--- config.mk ---
export PLATFORM = asap7
export DESIGN_NAME = fprint_comparator
export DESIGN_NICKNAME = d
export VERILOG_FILES = /design/src/rtl/fprint_comparator.sv
export SDC_FILE = /design/constraint.sdc
export NUM_CORES = 1
export LEC_CHECK = 0
export BUFFER_PORTS_ARGS = -buffer_cell BUFx2_ASAP7_75t_R
export CORE_MARGIN = 1
export CORE_UTILIZATION = 35
export CORNER = TC
export CTS_CLUSTER_DIAMETER = 25
export DETAILED_ROUTE_END_ITERATION = 8
export GPL_TIMING_DRIVEN = 0
export REMOVE_ABC_BUFFERS = 1
export SKIP_LAST_GASP = 1
export SLEW_MARGIN = 20
export SYNTH_ARGS = -nofsm -noshare
export SYNTH_HDL_FRONTEND = slang
export SYNTH_SLANG_ARGS = --single-unit
--- constraint.sdc ---
# times in ps, capacitances in fF
create_clock -name clk -period 349 [get_ports clk]
set_input_delay 69.8 -clock clk [delete_from_list [all_inputs] [get_ports clk]]
set_output_delay 69.8 -clock clk [all_outputs]
set_load 2 [all_outputs]
--- src/rtl/fprint_comparator.sv ---
// fprint_comparator: pairs per-core task check-ins and compares both cores' fingerprint RAM ranges.
// Define COMP_EARLY_EXIT_EN to stop fetching at the first mismatching pair.
module fprint_comparator #(
    parameter int ADDR_W = 9,
    parameter int DATA_W = 32,
    parameter int KEY_W  = 4
) (
    input  logic              clk,
    input  logic              reset_n,
    input  logic              checkin_valid,
    input  logic [KEY_W-1:0]  checkin_task,
    input  logic              checkin_core,
    output logic [KEY_W-1:0]  comp_task,
    input  logic [ADDR_W-1:0] start_pointer_comp,
    input  logic [ADDR_W-1:0] end_pointer_comp,
    output logic [ADDR_W-1:0] ram_address,
    output logic              ram_read,
    input  logic [DATA_W-1:0] ram_rdata_0,
    input  logic [DATA_W-1:0] ram_rdata_1,
    output logic              comp_status_write,
    input  logic              comp_status_ack,
    output logic              comp_collision_detected,
    output logic              checkin_error
);
    localparam int NT = 1 << KEY_W;
    typedef enum logic [2:0] {IDLE, SELECT, PTR_WAIT, FETCH, DRAIN, REPORT} state_t;
    state_t state, state_nx;
    logic [NT-1:0] pend0, pend1, pend0_nx, pend1_nx, ready, clr_mask, set_mask;
    logic [KEY_W-1:0] pick;
    logic [ADDR_W-1:0] addr, end_q;
    logic mismatch, rd_q, miss_now, stop, clr, dup;
    assign ready = pend0 & pend1;
    assign clr = state == SELECT;
    assign miss_now = rd_q && (ram_rdata_0 != ram_rdata_1);
`ifdef COMP_EARLY_EXIT_EN
    assign stop = miss_now;
`else
    assign stop = 1'b0;
`endif
    assign ram_read = (state == FETCH) && !stop;
    assign ram_address = addr;
    assign comp_status_write = state == REPORT;
    assign comp_collision_detected = (state == REPORT) && mismatch;
    always_comb begin
        pick = '0;
        for (int i = NT - 1; i >= 0; i--)
            if (ready[i]) pick = KEY_W'(i);
    end
    // a check-in landing in the SELECT cycle for the selected task is applied after the clear
    always_comb begin
        clr_mask = clr ? ({{(NT-1){1'b0}}, 1'b1} << comp_task) : '0;
        set_mask = checkin_valid ? ({{(NT-1){1'b0}}, 1'b1} << checkin_task) : '0;
        pend0_nx = (pend0 & ~clr_mask) | (checkin_core ? '0 : set_mask);
        pend1_nx = (pend1 & ~clr_mask) | (checkin_core ? set_mask : '0);
        dup = checkin_valid && (checkin_core ? pend1[checkin_task] : pend0[checkin_task])
              && !(clr && checkin_task == comp_task);
    end
    always_comb begin
        state_nx = state;
        case (state)
            IDLE:     state_nx = |ready ? SELECT : IDLE;
            SELECT:   state_nx = PTR_WAIT;
            PTR_WAIT: state_nx = FETCH;
            FETCH:    state_nx = (stop || addr == end_q) ? DRAIN : FETCH;
            DRAIN:    state_nx = REPORT;
            REPORT:   state_nx = comp_status_ack ? IDLE : REPORT;
            default:  state_nx = IDLE;
        endcase
    end
    always_ff @(posedge clk or negedge reset_n) begin
        if (!reset_n) begin
            state         <= IDLE;
            pend0         <= '0;
            pend1         <= '0;
            comp_task     <= '0;
            addr          <= '0;
            end_q         <= '0;
            mismatch      <= 1'b0;
            rd_q          <= 1'b0;
            checkin_error <= 1'b0;
        end else begin
            state         <= state_nx;
            pend0         <= pend0_nx;
            pend1         <= pend1_nx;
            rd_q          <= ram_read;
            checkin_error <= dup;
            mismatch      <= clr ? 1'b0 : (mismatch | miss_now);
            if (state == IDLE && |ready) comp_task <= pick;
            if (state == PTR_WAIT) begin
                addr  <= start_pointer_comp;
                end_q <= end_pointer_comp;
            end else if (ram_read) begin
                addr <= addr + 1'b1;
            end
        end
    end
endmodule

==> out/metrics.yaml, run 1 <==
synthesis:
  synthArstFlopShare_pct: 100
  synth_top_cell_area_share_pct: 38.0
  synth_area_leaders: "DFFASRHQNx1, XOR2x2, AO21x1"
  synthCells: 432
  yosys.cell_types.count: 29
  seq_area_frac_synth_pct: 38.0
  yosys_warnings: 1
  ys.flop_type: "DFFASRHQNx1"
  netlist_area_um2: 59.8
  synth-seq-cells: 60
  avgSynthCellArea_um2: 0.138
  yosys.area.top_type: "DFFASRHQNx1"
worst_setup_path:
  path_max_fanout: 8
  reg2reg_depth: 6
  crit_buf_inv: 3
  cp_data_required_time_ps: 279
  critPathLaunchType: "flop"
  max_stage_delay_ps: 86
  regToRegStartpoint: "ram_address[0]$_DFFE_PN0P_"
  crit_path_cell_trace: "INVx1 -> AND3x1 -> NAND2x1 -> INVx1 -> BUFx2"
  critPathMostFrequentCell: "INVx1"
  critical_path_arrival_ps: 256
  worstReg2RegEnd: "ram_address[7]$_DFFE_PN0P_"
  crit_path_top_delay_cell: "DFFASRHQNx1"
  rrSetupSlack_ps: 48
  critPathKind: "reg2out"
  endpoint_kind: "primary output"
  cp_top_family: "flip-flops"
worst_hold_path:
  hold_class: "in2async"
routing:
  drc_errors: 0
  dr.pass1.iters: 5
  ant_nets: 0
  vias: 4833
  drt_iter0_drc: 150
  routedWlPerCell_um: 2.13
  vias_per_cell: 6.93
  routed_wl_mm: 1.49
floorplanning:
  io_pins: 108
  chipWidth_um: 15.1
  die_h_um: 15.1
  initial_core_util_pct: 35.4
  num_rows: 48
  core_um2: 169
  die_area_um2: 227
place:
  placed_cell_area_um2: 72.4
  place_ws_ps: -6.30
  dp_hpwl_mm: 1.19
  gp_congestion: 0.598
  dp.cells: 680
  portBuffers: 107
timing:
  worst_slew_pin_slew_ps: 113
  layout_setup_ws_ps: 23.2
  post-route-period-util_pct: 93.3
  fin_skew_ps: 4.15
  maxSlewHeadroom_pct: 64.6
  finalMaxSlewViolations: 0
  finalHoldViolations: 0
  final.min_clock_period_ps: 326
  final-setup-viol-count: 0
  rsz0062_at_grt: "no"
  fmax_ghz: 3.07
power_and_ir_drop:
  p_int_uw: 638
  power_density_nw_per_um2: 13700
  pwr-share-comb_pct: 44.1
  worst_ir_drop_vdd_uv: 3320
  switching_share_pct: 37.3
  p_sw_uw: 379
  p_seq_share_pct: 39.3
  static-leakage-power_nw: 53.6
  p_clk_share_pct: 16.6
cts:
  cts_sinks: 60
  cts_root_buffer: "BUFx4"
  cts_buffer_depth: 2
  cts.clk_slew.worst_paths_ps: 21
  cts_tree: "done"
  cts_buffers: 9
  htreeDepth: 3
  postCtsHoldBufs: 0
  worstSkewPairLatency_ps: 62
run:
  drv_cap: 0
finish:
  stdcell_area_um2: 74.4
  n_antenna_cell: 0
  multi_input_area_um2: 33.4
  finalNetCount: 687
  final_cell_mix: "BUFx2, DFFASRHQNx1, TIEHIx1"
  drive_gt1_share_pct: 40.1
  postLayoutCoreUtil_pct: 44.1
  n_fill_cell: 910
  fin_cells: 697
  regArea_um2: 22.7
  mostFrequentLayoutCell: "BUFx2"
  area_growth_pct: 24.5
grt:
  grt.total_usage_pct: 8.06
  grt_overflow: 0
  grt_max_degree: 26
  first_global_vias: 4707
  grt_pass1_wl_mm: 2.33
status:
  status: "finished, final reports clean"
-- sequential cells by signal, indices dropped and copies added (netlist names) --
| signal | count |
|---|---|
| ram_address | 9 |
| comp_task | 4 |
| pend0 | 16 |
| state | 3 |
| end_q | 9 |
| mismatch | 1 |
| rd_q | 1 |
| checkin_error | 1 |
| pend1 | 16 |
-- power by group through the flow --
stage / Combinational (mW) / Clock, mW / Sequential [mW]
2_1_floorplan: 0.351 / 0 / 0.392
3_3_place_gp: 0.438 / 0 / 0.408
3_5_place_dp: 0.443 / 0 / 0.408
4_1_cts: 0.450 / 0.172 / 0.399
5_1_grt: 0.473 / 0.179 / 0.407
6_report: 0.449 / 0.169 / 0.400
-- cell usage after synthesis (2+ instances only) --
library cell and n:
OR4x1 7, OR3x1 22, OR5x1 4, AO21x1 30, OR2x2 17, DFFASRHQNx1 60
AND3x1 15, OA22x2 5, NOR2x1 16, NAND2x1 22, OAI22x1 16, OA211x2 9
OA222x2 2, AOI22x1 6, INVx1 55, AO32x1 21, AND2x2 19, AO221x1 8
OA21x2 21, BUFx2 16, XOR2x2 30, OAI21x1 8, XNOR2x2 10, AOI21x1 8
-- repair_timing --
action | in CTS | in global routing
hold endpoints to repair | 0 | 0
resized for setup | 1 | 0
setup endpoints to repair | 3 | 0
setup buffers | 1 | 0
-- logic make-up (layout without fill, tap and decap cells) --
kind of cell / Yosys count / count (layout) / share of synthesized area (%)
compound gates: 135 / 135 / 26.3
buf+inv: 71 / 181 / 5.98
xor+xnor: 40 / 40 / 10.7
other cells: 1 / 60 / 0.0732
flops: 60 / 60 / 38.0
simple gates: 125 / 125 / 18.9
-- worst max-delay path by stage --
| stage | slack (ps) | start | cells after the start | to |
|---|---|---|---|---|
| 2_1_floorplan | 38 | state[0]$_DFF_PN0_ | 4 | comp_collision_detected |
| 3_3_place_gp | -4 | state[0]$_DFF_PN0_ | 5 | comp_collision_detected |
| 3_5_place_dp | -6 | state[0]$_DFF_PN0_ | 5 | comp_collision_detected |
| 4_1_cts | 22 | state[2]$_DFF_PN0_ | 5 | comp_collision_detected |
| 5_1_grt | 11 | state[2]$_DFF_PN0_ | 5 | comp_collision_detected |
| 6_report | 23 | state[2]$_DFF_PN0_ | 5 | comp_collision_detected |
-- stage by stage --
step	power, mW	hold WS [ps]	setup TNS [ps]
2_1_floorplan	0.742	48.6	0
3_3_place_gp	0.845	60.5	-4.17
3_5_place_dp	0.851	62.2	-6.30
4_1_cts	1.02	6.77	0
5_1_grt	1.06	4.89	0
6_report	1.02	8.67	0
-- area by class of cell --
type | count | share of cell area [%]
clock inverter | 2 | 0.215
tap | 96 | 3.76
multi-input combinational | 300 | 44.9
clock buffer | 14 | 2.35
tie | 60 | 3.53
sequential | 60 | 30.6
inverter | 55 | 3.25
timing repair buffer | 110 | 11.5
-- layer usage --
| layer | track usage [%] | wire length [um] | up-vias | part of all wire, % |
|---|---|---|---|---|
| M1 | - | - | 1802 | - |
| M7 | 0 | 0 | - | 0 |
| M6 | 0 | 0 | 0 | 0 |
| M5 | 3.01 | 96 | 0 | 6.5 |
| M2 | 17.2 | 537 | 2610 | 36 |
| M3 | 15.7 | 698 | 325 | 47 |
| M4 | 3.58 | 152 | 96 | 10 |
(Power assumes the default switching activity.)
==> run 2: changes to the inputs <==
CORE_ASPECT_RATIO = 0.7   (was unset)
clock period = 390 ps   (was 349 ps; I/O delays follow)
==> out/metrics.yaml, run 2 (synthesized netlist as in run 1, its figures left out) <==
power_and_ir_drop:
  static-leakage-power_nw: 53.8
  worst_ir_drop_vdd_uv: 4460
  power_uw: 927
  power_density_nw_per_um2: 12500
worst_setup_path:
  path_max_fanout: 8
  critPathLaunchType: "flop"
  worstReg2RegEnd: "ram_address[7]$_DFFE_PN0P_"
  critPathKind: "reg2out"
  regToRegStartpoint: "ram_address[2]$_DFFE_PN0P_"
  endpoint_kind: "primary output"
  rrSetupSlack_ps: 85
  cp_data_required_time_ps: 312
  reg2reg_depth: 6
  critical_path_arrival_ps: 261
finish:
  postLayoutCoreUtil_pct: 44.1
  mostFrequentLayoutCell: "BUFx2"
  reg_top3: "pend0 (16), pend1 (16)"
  n_fill_cell: 841
  area_growth_pct: 23.9
  drive_gt1_share_pct: 40.1
  regArea_um2: 22.7
  final_cell_mix: "BUFx2, DFFASRHQNx1, TIEHIx1"
  stdcell_area_um2: 74.1
  finalNetCount: 687
  n_antenna_cell: 0
  multi_input_area_um2: 33.4
  fin_cells: 681
run:
  drv_cap: 0
grt:
  grt.total_usage_pct: 8.23
  first_global_vias: 4527
  grt_pass1_wl_mm: 2.36
  grt_max_degree: 24
  grt_overflow: 0
worst_hold_path:
  hold_class: "in2async"
place:
  placed_cell_area_um2: 71.9
  portBuffers: 107
  gp_congestion: 0.546
  dp_hpwl_mm: 1.21
  dp.cells: 664
timing:
  maxSlewHeadroom_pct: 64.8
  post-route-period-util_pct: 86.9
  fmax_ghz: 2.95
  final.setup.tns_ps: 0
  finalHoldViolations: 0
  finalMaxSlewViolations: 0
  rsz0062_at_grt: "no"
  worst_slew_pin_slew_ps: 113
  final.min_clock_period_ps: 339
  fin_skew_ps: 4.86
  final-setup-viol-count: 0
routing:
  drt_iter0_drc: 142
  routed_wl_mm: 1.55
  routedWlPerCell_um: 2.27
  vias: 4987
  vias_per_cell: 7.32
  ant_nets: 0
  dr.pass1.iters: 4
  drc_errors: 0
cts:
  worstSkewPairLatency_ps: 64
  cts_tree: "done"
  cts_buffer_depth: 2
  cts.clk_slew.worst_paths_ps: 22
  cts_root_buffer: "BUFx4"
  cts_buffers: 9
  cts_sinks: 60
  htreeDepth: 3
status:
  status: "finished, final reports clean"
floorplanning:
  chipWidth_um: 17.6
  num_rows: 40
  die_h_um: 12.9
  initial_core_util_pct: 35.6
  die_area_um2: 228
  core_um2: 168
  io_pins: 108
## run 2: cell count changes in the layout (fill, tap and decap cells not counted)
cell     previous run  this run
BUFx10              2         4
BUFx12f             0         1
BUFx16f             2         1
BUFx8               2         1
INVx3               1         0
## run 2: metal layers
metal,up-vias,GRT usage (%),wire length [um]
M3,383,13.9,643
M6,0,0,0
M5,0,1.84,43
M4,49,3.10,205
M2,2753,21.9,653
M7,-,0,0
M1,1802,-,-
## run 2: worst max path at each step
stage                                   from                 endpoint  slack, ps  cells after the start
after detailed placement  state[0]$_DFF_PN0_  comp_collision_detected         27                      5
after global placement    state[0]$_DFF_PN0_  comp_collision_detected         30                      5
after global routing      state[2]$_DFF_PN0_  comp_collision_detected         36                      5
final                     state[2]$_DFF_PN0_  comp_collision_detected         51                      5
after CTS                 state[2]$_DFF_PN0_  comp_collision_detected         48                      5
after floorplan           state[0]$_DFF_PN0_  comp_collision_detected         71                      4
## run 2: final cells by class
| class | instances | area share, % |
|---|---|---|
| inverter | 55 | 3.27 |
| timing repair buffer | 110 | 11.4 |
| tap | 80 | 3.15 |
| tie | 60 | 3.54 |
| clock inverter | 1 | 0.118 |
| sequential | 60 | 30.7 |
| multi-input combinational | 300 | 45.1 |
| clock buffer | 15 | 2.68 |
## run 2: worst max-delay path, cell delays in order (launching register included)
cell and delay, ps:
DFFASRHQNx1 86, INVx1 33, AND3x1 37, NAND2x1 11
INVx1 9, BUFx2 21
## run 2: metrics by stage
step	setup WS [ps]	hold WS [ps]
2_1_floorplan	70.9	56.6
3_3_place_gp	30.4	60.1
3_5_place_dp	27.0	61.2
4_1_cts	47.5	21.4
5_1_grt	35.6	19.6
6_report	51.0	21.7
## run 2: repair_timing
item | in CTS | in global routing
setup endpoints to repair | 3 | 0
resized for setup | 1 | 0
hold buffers | 0 | 0
setup buffers | 1 | 0
## run 2: power breakdown
group / internal, mW / leakage (nW) / switching [mW]
registers: 0.271 / 11.0 / 0.0891
logic: 0.216 / 40.1 / 0.188
clock network: 0.0961 / 2.71 / 0.0674
total: 0.583 / 53.8 / 0.344
==> run 3: changes to the inputs <==
CORE_UTILIZATION = 51   (was 35)
PLACE_DENSITY = 0.77   (was unset)
SLEW_MARGIN = unset   (was 20)
clock period = 400 ps   (was 390 ps; I/O delays follow)
==> out/metrics.yaml, run 3 (synthesized netlist as in run 1, its figures left out) <==
run:
  drv_cap: 0
worst_setup_path:
  critPathKind: "reg2out"
  endpoint_kind: "primary output"
  critPathLaunchType: "flop"
  path_max_fanout: 8
  reg2reg_depth: 6
  worstReg2RegEnd: "ram_address[7]$_DFFE_PN0P_"
  cp_data_required_time_ps: 320
  rrSetupSlack_ps: 100
  critical_path_arrival_ps: 256
  regToRegStartpoint: "ram_address[2]$_DFFE_PN0P_"
grt:
  grt_max_degree: 61
  grt.total_usage_pct: 10.6
  first_global_vias: 4647
  grt_pass1_wl_mm: 2.24
  grt_overflow: 0
power_and_ir_drop:
  power_density_nw_per_um2: 12200
  switching_share_pct: 37.5
  worst_ir_drop_vdd_uv: 3040
  p_seq_share_pct: 39.2
  p_int_uw: 558
  p_clk_share_pct: 16.6
  power_uw: 893
  static-leakage-power_nw: 53.2
  p_sw_uw: 334
  pwr-share-comb_pct: 44.2
routing:
  dr.pass1.iters: 6
  dr_wl_m4_um: 214
  drt_iter0_drc: 138
  vias_per_cell: 7.42
  wl_m2_um: 514
  routedWlPerCell_um: 2.16
  ant_nets: 0
  vias: 4949
  routed_wl_mm: 1.44
  dr_wl_m3_um: 644
  drc_errors: 0
place:
  portBuffers: 107
  placed_cell_area_um2: 70.9
  gp_congestion: 0.575
  dp_hpwl_mm: 1.11
cts:
  postCtsHoldBufs: 0
  cts_tree: "done"
  cts_root_buffer: "BUFx4"
  cts_buffers: 9
  htreeDepth: 3
  worstSkewPairLatency_ps: 62
  cts_sinks: 60
  cts.clk_slew.worst_paths_ps: 20
  cts_buffer_depth: 2
timing:
  final-setup-viol-count: 0
  rsz0062_at_grt: "no"
  fin_skew_ps: 3.63
  post-route-period-util_pct: 84.0
  fmax_ghz: 2.98
  finalHoldViolations: 0
  worst_slew_pin_slew_ps: 277
  final.min_clock_period_ps: 336
  finalMaxSlewViolations: 0
  maxSlewHeadroom_pct: 13.3
  final.setup.tns_ps: 0
worst_hold_path:
  hold_depth: 2
  hold_class: "in2reg"
  worstHoldEndpoint: "end_q[8]$_DFFE_PN0P_"
  min-delay-start: "end_pointer_comp[8]"
finish:
  drive_gt1_share_pct: 40.1
  reg_top3: "pend0 (16), pend1 (16)"
  final_cell_mix: "BUFx2, DFFASRHQNx1, TIEHIx1"
  n_antenna_cell: 0
  stdcell_area_um2: 73.2
  area_growth_pct: 22.4
  mostFrequentLayoutCell: "BUFx2"
  finalNetCount: 687
floorplanning:
  core_um2: 115
  die_area_um2: 165
  num_rows: 33
  initial_core_util_pct: 52.0
  die_h_um: 11.1
  chipWidth_um: 14.9
  io_pins: 108
status:
  status: "finished, final reports clean"
==> run 3: routing by layer <==
layer / share of wire [%] / up-vias / GRT usage, %
M1: - / 1802 / -
M2: 36 / 2585 / 25.3
M3: 45 / 480 / 19.5
M4: 15 / 78 / 4.04
M5: 4.2 / 4 / 3.22
M6: 0.21 / 0 / 0
M7: 0 / - / 0
==> run 3: critical path: stages (launching register included) <==
cell and delay (ps):
DFFASRHQNx1 85, INVx1 32, AND3x1 36, NAND2x1 10
INVx1 9, BUFx2 21
==> run 3: repair_timing <==
| item | in CTS | in global routing |
|---|---|---|
| endpoints found under the setup margin | 3 | 1 |
| endpoints found under the hold margin | 0 | 0 |
| gates resized for setup | 1 | 1 |
| setup buffers | 0 | 3 |
==> run 3: through the flow <==
stage          worst slack [ps]  hold slack (ps)  utilization (%)  std cells
6_report                   64.2             37.3             63.6        667
5_1_grt                    55.3             34.2             63.6        667
4_1_cts                    2.60             35.4             63.3        664
3_5_place_dp               38.2             62.6             61.7        648
3_3_place_gp               38.7             60.4             61.7        648
2_1_floorplan              78.9             56.6                -        475
==> run 3: worst max-delay path by stage <==
stage / start / endpoint / slack, ps
after floorplan: state[0]$_DFF_PN0_ / comp_collision_detected / 79
after global placement: state[0]$_DFF_PN0_ / comp_collision_detected / 39
after detailed placement: state[0]$_DFF_PN0_ / comp_collision_detected / 38
after CTS: state[0]$_DFF_PN0_ / comp_collision_detected / 3
after global routing: state[0]$_DFF_PN0_ / comp_collision_detected / 55
final: state[2]$_DFF_PN0_ / comp_collision_detected / 64
==> run 3: power groups by stage <==
| stage | logic, mW | clock network (mW) | registers [mW] |
|---|---|---|---|
| 2_1_floorplan | 0.306 | 0 | 0.342 |
| 3_3_place_gp | 0.379 | 0 | 0.355 |
| 3_5_place_dp | 0.384 | 0 | 0.356 |
| 4_1_cts | 0.385 | 0.149 | 0.352 |
| 5_1_grt | 0.413 | 0.154 | 0.355 |
| 6_report | 0.395 | 0.148 | 0.350 |
==> run 3: area by class of cell <==
cell class,count,area [um2]
Sequential cell,60,22.7
Tie cell,60,2.62
Tap cell,66,1.92
Clock buffer,14,1.75
Timing Repair Buffer,110,8.12
Multi-Input combinational cell,300,33.4
Inverter,55,2.43
Clock inverter,2,0.160
Fill cell,624,41.8
